**config.mk**
```make
export PLATFORM = ihp-sg13g2
export DESIGN_NAME = reset_sequencer
export DESIGN_NICKNAME = d
export VERILOG_FILES = /design/src/rtl/reset_sequencer.sv
export SDC_FILE = /design/constraint.sdc
export NUM_CORES = 1
export LEC_CHECK = 0
export ABC_AREA = 1
export BUFFER_PORTS_ARGS = -buffer_cell sg13g2_buf_4
export CAP_MARGIN = 20
export CORE_MARGIN = 20
export CORE_UTILIZATION = 31
export CTS_CLUSTER_SIZE = 5
export DETAILED_ROUTE_END_ITERATION = 6
export HOLD_SLACK_MARGIN = 0.1
export SYNTH_ARGS = -nofsm -noshare
export SYNTH_HDL_FRONTEND = slang
export SYNTH_SLANG_ARGS = --single-unit
```
**constraint.sdc**
```tcl
create_clock -name CLK -period 2.9 [get_ports CLK]
set_input_delay 0.29 -clock CLK [delete_from_list [all_inputs] [get_ports CLK]]
set_output_delay 0.29 -clock CLK [all_outputs]
set_load 0.02 [all_outputs]
```
**src/rtl/reset_sequencer.sv**
```systemverilog
// Staged reset release: waits for a filtered PLL lock, then releases per-stage
// active-low resets in ascending order; lock loss or a soft request re-asserts all.
module reset_sequencer #(
  parameter int NUM_STAGES    = 4,
  parameter int STAGE_DELAY   = 256,
  parameter int LOCK_FILTER   = 16,
  parameter int SOFT_RST_HOLD = 32
) (
  input  logic                  CLK,
  input  logic                  nRST,
  input  logic                  PLL_LOCK,
  input  logic                  Soft_Reset_Req,
  output logic [NUM_STAGES-1:0] Stage_Reset_N,
  output logic                  Sequence_Done,
  output logic                  Busy,
  output logic [7:0]            Lock_Lost_Count
);

  localparam int FW = (LOCK_FILTER   > 1) ? $clog2(LOCK_FILTER)   : 1;
  localparam int DW = (STAGE_DELAY   > 1) ? $clog2(STAGE_DELAY)   : 1;
  localparam int HW = (SOFT_RST_HOLD > 1) ? $clog2(SOFT_RST_HOLD) : 1;
  localparam int IW = (NUM_STAGES    > 1) ? $clog2(NUM_STAGES)    : 1;

  localparam logic [FW-1:0] FILT_LAST = FW'(LOCK_FILTER - 1);
  localparam logic [DW-1:0] DLY_LAST  = DW'(STAGE_DELAY - 1);
  localparam logic [HW-1:0] HOLD_LAST = HW'(SOFT_RST_HOLD - 1);
  localparam logic [IW-1:0] IDX_LAST  = IW'(NUM_STAGES - 1);

  typedef enum logic [1:0] {
    WAIT_LOCK = 2'd0,
    RELEASE   = 2'd1,
    RUN       = 2'd2,
    HOLD      = 2'd3
  } state_t;

  state_t                state_q, state_d;
  logic                  lock_meta_q, lock_s_q;
  logic [FW-1:0]         filt_q, filt_d;
  logic [DW-1:0]         dly_q, dly_d;
  logic [HW-1:0]         hold_q, hold_d;
  logic [IW-1:0]         idx_q, idx_d;
  logic [NUM_STAGES-1:0] stage_q, stage_d;
  logic                  done_q, done_d;
  logic                  busy_q, busy_d;
  logic [7:0]            cnt_q, cnt_d;

  always_ff @(posedge CLK or negedge nRST) begin
    if (!nRST) begin
      lock_meta_q <= 1'b0;
      lock_s_q    <= 1'b0;
    end else begin
      lock_meta_q <= PLL_LOCK;
      lock_s_q    <= lock_meta_q;
    end
  end

  always_ff @(posedge CLK or negedge nRST) begin
    if (!nRST) begin
      state_q <= WAIT_LOCK;
      filt_q  <= '0;
      dly_q   <= '0;
      hold_q  <= '0;
      idx_q   <= '0;
      stage_q <= '0;
      done_q  <= 1'b0;
      busy_q  <= 1'b1;
      cnt_q   <= '0;
    end else begin
      state_q <= state_d;
      filt_q  <= filt_d;
      dly_q   <= dly_d;
      hold_q  <= hold_d;
      idx_q   <= idx_d;
      stage_q <= stage_d;
      done_q  <= done_d;
      busy_q  <= busy_d;
      cnt_q   <= cnt_d;
    end
  end

  always_comb begin
    state_d = state_q;
    filt_d  = filt_q;
    dly_d   = dly_q;
    hold_d  = hold_q;
    idx_d   = idx_q;
    stage_d = stage_q;
    done_d  = done_q;
    busy_d  = busy_q;
    cnt_d   = cnt_q;

    unique case (state_q)
      WAIT_LOCK: begin
        if (!lock_s_q) begin
          filt_d = '0;
        end else if (filt_q == FILT_LAST) begin
          filt_d  = '0;
          idx_d   = '0;
          dly_d   = '0;
          state_d = RELEASE;
        end else begin
          filt_d = filt_q + 1'b1;
        end
      end
      RELEASE: begin
        if (dly_q == DLY_LAST) begin
          dly_d          = '0;
          stage_d[idx_q] = 1'b1;
          // Index is not advanced past the last stage so it never wraps.
          if (idx_q == IDX_LAST) begin
            done_d  = 1'b1;
            busy_d  = 1'b0;
            state_d = RUN;
          end else begin
            idx_d = idx_q + 1'b1;
          end
        end else begin
          dly_d = dly_q + 1'b1;
        end
      end
      RUN: begin
        if (Soft_Reset_Req) begin
          stage_d = '0;
          done_d  = 1'b0;
          busy_d  = 1'b1;
          hold_d  = '0;
          state_d = HOLD;
        end
      end
      HOLD: begin
        if (hold_q == HOLD_LAST) begin
          idx_d   = '0;
          dly_d   = '0;
          state_d = RELEASE;
        end else begin
          hold_d = hold_q + 1'b1;
        end
      end
      default: state_d = WAIT_LOCK;
    endcase

    // Lock loss overrides everything decided above, including a soft request.
    if (state_q != WAIT_LOCK && !lock_s_q) begin
      state_d = WAIT_LOCK;
      filt_d  = '0;
      stage_d = '0;
      done_d  = 1'b0;
      busy_d  = 1'b1;
      if (cnt_q != 8'hFF) cnt_d = cnt_q + 8'd1;
    end
  end

  assign Stage_Reset_N   = stage_q;
  assign Sequence_Done   = done_q;
  assign Busy            = busy_q;
  assign Lock_Lost_Count = cnt_q;

endmodule

```
**Yosys cells after proc, flatten, opt, wreduce, memory -nomap -nowiden**

Index checks and enable logic that the tools add are counted.

- Flip-flop bits (word level): 37
- Bits of input ports: 4
- Output and inout port bits: 14
- Logic and storage cells: 98

- Add/subtract/negate cells: 5
- Order comparisons: 2
- Equal/unequal tests: 21
- Muxes and demuxes: 42
- Bitwise gates (word level): 1
- Reductions and logical operators: 16

Operators by type and width:

| operator | number |
|---|---|
| 8-bit 2-to-1 mux | 4 |
| 4-bit 2-to-1 mux | 7 |
| 2-bit 2-to-1 mux | 12 |
| 8-bit one-hot mux with 3 select lines | 1 |
| 3-bit inequality test, second input constant | 6 |
| 8-bit by 1-bit adder with 8-bit output, second input constant | 2 |
| 2-bit inequality test, second input constant | 7 |
| 6-bit AND reduction | 2 |
| 5-bit 2-to-1 mux | 2 |
| 5-bit one-hot mux with 2 select lines | 1 |
| 1-bit 2-to-1 mux | 9 |
| 8-bit equality test, second input constant | 1 |
| 8-bit inequality test, second input constant | 1 |
| 2-bit one-hot mux with 4 select lines | 1 |
| 4-bit one-hot mux with 2 select lines | 1 |
| 4-bit AND reduction | 2 |
| 2-bit equality test, second input constant | 3 |
| 2-bit one-hot mux with 3 select lines | 1 |
| 3-bit AND reduction | 2 |
| 2-bit nonzero test | 3 |
| 3-bit nonzero test | 2 |
| 5-bit by 1-bit adder with 5-bit output, second input constant | 1 |
| 5-bit equality test, second input constant | 1 |
| 4-bit by 1-bit adder with 4-bit output, second input constant | 1 |
| 12 further kinds | 14 |

**Depth between registers and ports, before layout**

Gate-level depths: netlist of the first run.

- Depth in word-level cells: 8
- Depth in mapped cells: 9
- Gate-level depth less buffers: 9

**Worst setup path after synthesis of the first run**

Ideal clock, no wire load.

- Path type: flip-flop to flip-flop
- Start: reg cnt_q[1], in the netlist Lock_Lost_Count[1]
- End: reg cnt_q[2], in the netlist Lock_Lost_Count[2]
- Setup time: 0.126 ns
- Arrival time: 1.024 ns
- Required time: 2.774 ns
- Path slack: 1.749 ns
- Cell stages (with the launch flop): 9
- Buffers on the path: 0
- Clock period less this slack: 1.151 ns
- Cells stage by stage: dfrbpq_1 and3_1 nand3_1 nor2b_1 nand2_1 o21ai_1 nor2b_1 nand2_1 xnor2_1

- Word-level cells in the longest chain between the ends: 2
- Elaborated cells on any way between the ends: 3
- Those cells by class: 1 x add/sub; 1 x eq/ne; 1 x reduce/logical

Ends and longest elaborated chain:

| element | line | source |
|---|---|---|
| from (decl) | 45 | `logic [7:0] cnt_q, cnt_d;` |
| from (signal assigned) | 77 | `cnt_q <= cnt_d;` |
| branches (longest 2 deep; another with 8-bit by 1-bit adder with 8-bit output) | -- |  |

Several ways; the timed one is not identified.
A chain may end at the register's enable or synchronous reset.

**Worst setup path in the final report of the first run**

- Start: reg lock_s_q
- End: reg idx_q[0]

- Word-level cells in the longest chain between the ends: 2

Ends and longest elaborated chain:

| element | line | source |
|---|---|---|
| from (decl) | 37 | `logic lock_meta_q, lock_s_q;` |
| from (signal assigned) | 53 | `lock_s_q <= lock_meta_q;` |
| 2-bit inequality test (no source line) | -- |  |
| 6-bit AND reduction (no source line) | -- |  |
| to (signal assigned) | 73 | `idx_q <= idx_d;` |
| to (decl) | 41 | `logic [IW-1:0] idx_q, idx_d;` |

Every way passes these cells.

==> out/metrics.cfg, run 1 <==
[place]
port_buffers=17
place_hpwl_mm=3.61
place_congestion=0.510
placed_cells_incl_taps=220

[setup_path]
r2r_slack_ns=1.57
setup.worst_path.start_class=register
max_stage_delay_ns=0.26
cp.required_ns=3.00
cp.arrival_ns=1.44
crit_path_max_fanout=7
cp_cell_sequence=inv_1 > nor3_1 > nor2_1 > nand3b_1 > a21oi_2 > nand3_1 > o21ai_1
cp_num_buf_inv=1
cp-end-kind=register
critical_path.slowest_cell=dfrbpq_1
timing_worst_setup_path_type=register to register
cp_top_family=simple AND/OR/NAND/NOR gates

[sta]
report.final.setup_viol=0
hold_viol=0
max_freq_ghz=0.750
report.final.slew_viol_count=0
period_minus_slack_ns=1.33
rsz0062_at_grt=false
timing.slew.headroom_pct=89.8
setup-tns-final_ns=0
finClkSkew_ns=0.00524
worst_pin_slew_ns=0.256
period_share_pct=46.0
fanout_violations=0

[routing]
drc=0
routedLengthmetal2_mm=2.33
dr_wl_metal4_microns=44
viasPerCell=5.85
dr.pass1.iters=4
ant_nets=0
initialDrtViolationCount=58
vias=1358
route.metal3.wl_mm=2.36
wl_per_cell_microns=20.4
finalWirelength_mm=4.74

[synthesis]
syn_area_sq_um=3140
synth_fp_nets=202
synth-simple-area-share_pct=23.4
syn-mean-instance-area_sq_um=15.9
synth_comb_area_leader=simple AND/OR/NAND/NOR gates
seq_area_frac_synth_pct=57.7
syn_inst=198
yosys.cell_types.count=22
yosys_warnings=1
synth_xor_area_share_pct=2.31
synth_mux_area_share_pct=0
ys_seq_elements=37
synth-compound-area-share_pct=11.3

[floorplan]
rows=25
io_pins=18
fp.dieH_microns=141
taps=0
initial_core_util_pct=33.1
die_x_microns=141
core_area_sq_um=9480
design.die.area_sq_um=19800

[layout]
syn2layout_area_growth_pct=13.7
drive_gt1_share_pct=14.2
final_net_count=235
final_common_cell=dfrbpq_1
most-common-layout-cells=dfrbpq_1, inv_1, nand2_1, buf_4, nor2_1
fill_cells=607
multi_input_area_sq_um=1160
antenna_cells=0
fin_cells=232
seq_area_sq_um=1810

[clocking]
cts_root_buffer=buf_4
cts_setup_buffers=0
clock_latency_ns=0.23
post_cts_resized=0
cts_tree=built
clkSlewWorstSetupHoldPaths_ns=0.04
numCtsBuffers=9
htreeDepth=3
clock_sinks=37
holdBufCountCts=0
clockBufferDepth=2

[global_routing]
grt_pass1_wl_mm=7.80
grt_overflow=0
grt_pass1_vias=1401
grt_max_degree=9
grt_antenna_before_repair=0
grt_use_total_pct=3.59

[hold_path]
hp-class=primary input to register

[pwr]
power-per-cell-area_nw_per_um2=471
internal-power_mw=1.21
ir_drop_uv=4770
p_leak_nw=384
power.switching_mw=0.473
seq_power_share_pct=58.8
power_mw=1.68
clock_power_share_pct=14.0
swShare_pct=28.1
pwr-share-comb_pct=27.2

[flow_run]
drv_cap=0

[outcome]
outcome=complete, no violations

-- routing by layer --
metal	track usage (%)	part of all wire, %
Metal5	0	0
Metal2	8.08	49
Metal4	0	0.93
Metal3	6.46	50
-- stage by stage --
stage / cell area, sq um / worst slack, ns / hold slack, ns / util (%)
2_1_floorplan: 3140 / 1.75 / 0.184 / -
3_3_place_gp: 3420 / 1.62 / 0.197 / 36.1
3_5_place_dp: 3420 / 1.57 / 0.198 / 36.1
4_1_cts: 3570 / 1.56 / 0.136 / 37.6
5_1_grt: 3570 / 1.45 / 0.125 / 37.6
6_report: 3570 / 1.57 / 0.146 / 37.6
-- path summary, 6_finish.rpt --
check                            start          end  cells after the start
max in group asynchronous         nRST     dly_q[0]                      3
min in group asynchronous         nRST         Busy                      1
hold / removal                PLL_LOCK  lock_meta_q                      1
setup / recovery              lock_s_q     idx_q[0]                      7
setup reg to reg              lock_s_q     idx_q[0]                      7
hold reg to reg            lock_meta_q     lock_s_q                      0
-- flip-flops by register name (all words and copies together), names as in the netlist, 2 cells and up --
signal           flops
filt_q               4
dly_q                8
Lock_Lost_Count      8
hold_q               5
idx_q                2
Stage_Reset_N        4
state_q              2
-- area by class of cell --
class	instances	area share (%)
flip-flops and latches	37	50.8
multi-input cells	131	32.5
repair buffers	23	8.13
inverters	29	4.42
clock buffers	9	3.66
clock inverters	3	0.458
-- power by group through the flow --
stage	Combinational (mW)	Clock, mW	Sequential [mW]
floorplan	0.277	0	1.01
global placement	0.453	0	0.994
detailed placement	0.459	0	0.998
finish	0.456	0.235	0.988
CTS	0.463	0.240	0.990
global route	0.515	0.258	1.00
-- cell families after synthesis --
logic type	count (synthesis)
AOI/OAI and AO/OA	38
xor gates and xnor gates	5
buffers and inverters	30
DFF	37
and+or+nand+nor	88
-- cells in the mapped netlist --
| library cell | number | share of area (%) |
|---|---|---|
| nor3_2 | 1 | 0.52 |
| nor2_1 | 25 | 5.8 |
| a21oi_2 | 1 | 0.46 |
| nand4_1 | 4 | 1.4 |
| dfrbpq_1 | 37 | 58 |
| nand2_2 | 4 | 1.4 |
| inv_1 | 29 | 5.0 |
| xor2_1 | 2 | 0.92 |
| nand3b_1 | 1 | 0.40 |
| buf_1 | 1 | 0.23 |
| nor2b_1 | 4 | 1.2 |
| a21o_1 | 1 | 0.40 |
| a21oi_1 | 14 | 4.0 |
| nand2b_1 | 2 | 0.58 |
| nor2_2 | 1 | 0.35 |
| nand2_1 | 28 | 6.5 |
| nor3_1 | 7 | 2.0 |
| and3_1 | 1 | 0.40 |
| xnor2_1 | 3 | 1.4 |
| a22oi_1 | 1 | 0.35 |
| o21ai_1 | 21 | 6.1 |
| nand3_1 | 10 | 2.9 |
Note: power is estimated with default switching activity, not from simulation.
==> run 2, diff against run 1 <==
--- a/config.mk
+++ b/config.mk
@@ -5,7 +5,7 @@
 export SDC_FILE = /design/constraint.sdc
 export NUM_CORES = 1
 export LEC_CHECK = 0
-export ABC_AREA = 1
+export ABC_AREA = 0
 export BUFFER_PORTS_ARGS = -buffer_cell sg13g2_buf_4
 export CAP_MARGIN = 20
 export CORE_MARGIN = 20
==> constraint.sdc (replaced) <==
create_clock -name CLK -period 1.3 [get_ports CLK]
set_input_delay 0.13 -clock CLK [delete_from_list [all_inputs] [get_ports CLK]]
set_output_delay 0.13 -clock CLK [all_outputs]
set_load 0.02 [all_outputs]
==> out/metrics.cfg, run 2 <==
[sta]
period_minus_slack_ns=1.15
finClkSkew_ns=0.00500
setup-tns-final_ns=0
fanout_violations=0
max_freq_ghz=0.869
period_share_pct=88.5
worst_pin_slew_ns=0.275
hold_viol=0
report.final.setup_viol=0
timing.slew.headroom_pct=89.0
report.final.slew_viol_count=0
rsz0062_at_grt=false

[routing]
viasPerCell=6.44
finalWirelength_mm=5.13
drc=0
vias=1384
dr.pass1.iters=5
initialDrtViolationCount=72
wl_per_cell_microns=23.9
ant_nets=0

[hold_path]
hp-class=primary input to async pin

[global_routing]
grt_pass1_wl_mm=8.35
grt_max_degree=9
grt_antenna_before_repair=0
grt_overflow=0
grt_pass1_vias=1381
grt_use_total_pct=3.77

[clocking]
cts_root_buffer=buf_4
holdBufCountCts=1
clock_sinks=37
cts_setup_buffers=0
post_cts_resized=0
cts_tree=built
htreeDepth=3
clockBufferDepth=2
numCtsBuffers=9
clkSlewWorstSetupHoldPaths_ns=0.04
clock_latency_ns=0.22

[pwr]
p_leak_nw=412
ir_drop_uv=3000
power-per-cell-area_nw_per_um2=582

[setup_path]
reg2reg_from=dly_q[0]
reg2regPathDepth=5
r2r_slack_ns=0.15
crit_path_max_fanout=7
max_stage_delay_ns=0.24
cp-end-kind=register
cp.arrival_ns=1.26
cp_cell_sequence=and4_1 > and3_2 > nand3_1 > nor3_1 > a21o_1
setup.worst_path.start_class=register
cp.required_ns=1.41
cp_top_family=simple AND/OR/NAND/NOR gates
cp.depth=5
cp_num_buf_inv=0
timing_worst_setup_path_type=register to register
reg2reg_to=Stage_Reset_N[0]
critical_path.slowest_cell=dfrbpq_1

[synthesis]
syn-mean-instance-area_sq_um=17.9
syn_area_sq_um=3180
synth_top_area_share_pct=57.1
synth_top_cell_by_area=dfrbpq_1
syn_inst=177
synth_flop_cell=dfrbpq_1
yosys_warnings=1
synth_fp_nets=181
yosys.cell_types.count=28
seq_area_frac_synth_pct=57.1
synthTopCellsByArea=dfrbpq_1, o21ai_1, a21oi_1
ys_seq_elements=37
synthTopCellsByCount=dfrbpq_1, o21ai_1, a21oi_1
synth_most_common_cell=dfrbpq_1

[place]
port_buffers=17
place_congestion=0.482
place_hpwl_mm=3.88

[floorplan]
rows=26
die_x_microns=141
design.die.area_sq_um=19900
io_pins=18
taps=0
fp.dieH_microns=141
core_area_sq_um=9910
initial_core_util_pct=32.1

[layout]
post-route-util_pct=36.5
final_net_count=218
antenna_cells=0
final_common_cell=dfrbpq_1
most-common-layout-cells=dfrbpq_1, buf_4, o21ai_1, a21oi_1, nand2_1
syn2layout_area_growth_pct=14.0
drive_gt1_share_pct=14.0

[flow_run]
drv_cap=0

[outcome]
outcome=complete, no violations

## run 2: area by class of cell
| cell class | count | area [sq um] |
|---|---|---|
| Clock buffer | 9 | 131 |
| Clock inverter | 3 | 16.3 |
| Fill cell | 621 | 6290 |
| Inverter | 10 | 54.4 |
| Multi-Input combinational cell | 125 | 1250 |
| Sequential cell | 37 | 1810 |
| Timing Repair Buffer | 31 | 359 |
## run 2: cells by family (layout without fill, tap and decap cells)
family	count (synthesis)	count (layout)	synth area share, %
AOI/OAI and AO/OA	43	43	13.1
and+or+nand+nor	70	70	20.6
DFF	37	37	57.1
muxes	1	1	0.571
buffers and inverters	15	53	3.66
xor gates and xnor gates	11	11	5.03
## run 2: through the flow
stage | cell area [sq um] | hold slack [ns] | total power, mW | std cells | setup WS [ns]
after floorplan | 3180 | 0.162 | 1.58 | 177 | 0.275
after global placement | 3460 | 0.185 | 1.60 | 202 | 0.203
after detailed placement | 3460 | 0.187 | 1.61 | 202 | 0.175
after CTS | 3620 | 0.111 | 2.12 | 215 | 0.161
after global routing | 3620 | 0.106 | 2.17 | 215 | 0.0648
final | 3620 | 0.117 | 2.11 | 215 | 0.149
## run 2: worst max-delay path by stage
stage	startpoint	end	slack, ns
floorplan	dly_q[0]	Stage_Reset_N[0]	0.27
finish	dly_q[0]	Stage_Reset_N[0]	0.15
detailed placement	dly_q[0]	Stage_Reset_N[2]	0.18
global route	dly_q[0]	Stage_Reset_N[0]	0.06
global placement	dly_q[0]	Stage_Reset_N[0]	0.20
CTS	dly_q[0]	Stage_Reset_N[2]	0.16
## run 2: power breakdown
group / internal (mW) / switching, mW
clock network: 0.260 / 0.258
registers: 1.54 / 0.00818
logic: 0.0164 / 0.0251
## run 2: routing by layer
layer	GRT usage (%)	wire length [microns]	vias up
Metal1	-	-	724
Metal2	9.56	2780	642
Metal3	5.98	2270	18
Metal5	0	0	-
Metal4	0	80	0
==> run 3, diff against run 2 <==
==> constraint.sdc (replaced) <==
create_clock -name CLK -period 1.07 [get_ports CLK]
set_input_delay 0.107 -clock CLK [delete_from_list [all_inputs] [get_ports CLK]]
set_output_delay 0.107 -clock CLK [all_outputs]
set_load 0.02 [all_outputs]
==> out/metrics.cfg, run 3 (synthesized netlist as in run 2, its figures left out) <==
[routing]
vias=1433
finalWirelength_mm=5.22
drc=0
dr.pass1.iters=4
viasPerCell=6.07
ant_nets=0
wl_per_cell_microns=22.1
initialDrtViolationCount=80

[sta]
period_minus_slack_ns=1.03
max_freq_ghz=0.966
report.final.slew_viol_count=0
hold_viol=0
finClkSkew_ns=0.00466
timing.slew.headroom_pct=90.9
rsz0062_at_grt=true
setup_ws_ns=0.0353
report.final.setup_viol=0
period_share_pct=96.7
fanout_violations=0
worst_pin_slew_ns=0.229

[floorplan]
taps=0
rows=26
io_pins=18
die_x_microns=141
core_area_sq_um=9910
fp.dieH_microns=141
design.die.area_sq_um=19900
initial_core_util_pct=32.1

[setup_path]
cp.required_ns=1.16
crit_path_max_fanout=3
setup.worst_path.start_class=register
cp-end-kind=register
timing_worst_setup_path_type=register to register
cp.arrival_ns=1.12

[place]
place_hpwl_mm=3.84
place_congestion=0.483
port_buffers=17
place_ws_ns=0.0406
placed_cells_incl_taps=217
post_dp_cell_area_sq_um=3570

[pwr]
ir_drop_uv=3660
power-per-cell-area_nw_per_um2=670
p_leak_nw=396

[global_routing]
grt_max_degree=9
grt_antenna_before_repair=0
grt_use_total_pct=3.80
grt_overflow=0
grt_pass1_wl_mm=8.26
grt_pass1_vias=1457

[clocking]
cts_root_buffer=buf_4
numCtsBuffers=9
clock_latency_ns=0.22
cts_tree=built
clockBufferDepth=2
htreeDepth=3
clock_sinks=37
clkSlewWorstSetupHoldPaths_ns=0.04

[hold_path]
hp-class=primary input to register

[flow_run]
drv_cap=0

[layout]
most-common-layout-cells=dfrbpq_1, buf_1, buf_4, o21ai_1, a21oi_1
antenna_cells=0
final_common_cell=dfrbpq_1
final_area_sq_um=3820
drive_gt1_share_pct=17.8
syn2layout_area_growth_pct=20.2
final_net_count=239
fin_cells=236

[outcome]
outcome=complete, no violations

==> run 3: cell count changes in the layout (fill, tap and decap cells not counted), sizes merged <==
cell	change
dlygate4sd3	+1
buf	+20
==> run 3: critical path, cell delays in order (launching register included) <==
cell	delay, ns
dfrbpq_2	0.19
nand4_1	0.15
or2_1	0.15
a22oi_1	0.13
nand4_1	0.15
a22oi_1	0.12
==> run 3: power breakdown <==
group | switching [mW] | total, mW | internal, mW
clock | 0.301 | 0.617 | 0.316
sequential | 0.00692 | 1.88 | 1.87
combinational | 0.0347 | 0.0603 | 0.0255
==> run 3: metal layers <==
metal | track usage [%] | vias up | routed length, microns
Metal3 | 6.01 | 18 | 2190
Metal5 | 0 | - | 0
Metal2 | 9.65 | 645 | 2960
Metal4 | 0 | 0 | 80
Metal1 | - | 770 | -
==> run 3: repair_timing <==
| item | CTS | global route |
|---|---|---|
| setup endpoints to repair | 0 | 16 |
| gates resized for setup | 0 | 11 |
| setup buffers | 0 | 5 |
| hold endpoints to repair | 3 | 0 |
| hold buffers | 2 | 0 |
==> run 3: path summary, 6_finish.rpt <==
path | startpoint | endpoint | slack, ns | cells after the start
max in group asynchronous | nRST | Lock_Lost_Count[3] | 0.28 | 4
worst max-delay path | hold_q[2] | idx_q[1] | 0.04 | 5
worst max register to register | hold_q[2] | idx_q[1] | 0.04 | 5
min in group asynchronous | nRST | Stage_Reset_N[0] | 0.46 | 2
worst min register to register | lock_meta_q | lock_s_q | 0.20 | 0
worst min-delay path | Soft_Reset_Req | state_q[0] | 0.16 | 3
==> run 3: final cells by class <==
type	count	area, sq um
Clock buffer	9	131
Clock inverter	3	16.3
Fill cell	624	6090
Inverter	10	54.4
Multi-Input combinational cell	125	1260
Sequential cell	37	1820
Timing Repair Buffer	52	533
==> run 3: stage by stage <==
step                      hold slack (ns)  utilization, %  total power, mW  setup TNS [ns]
after detailed placement            0.187            36.1             1.95               0
final                               0.156            38.5             2.56               0
after global placement              0.187            36.1             1.95               0
after CTS                           0.146            37.9             2.57               0
after floorplan                     0.139               -             1.92               0
after global routing                0.142            38.5             2.63         -0.0746
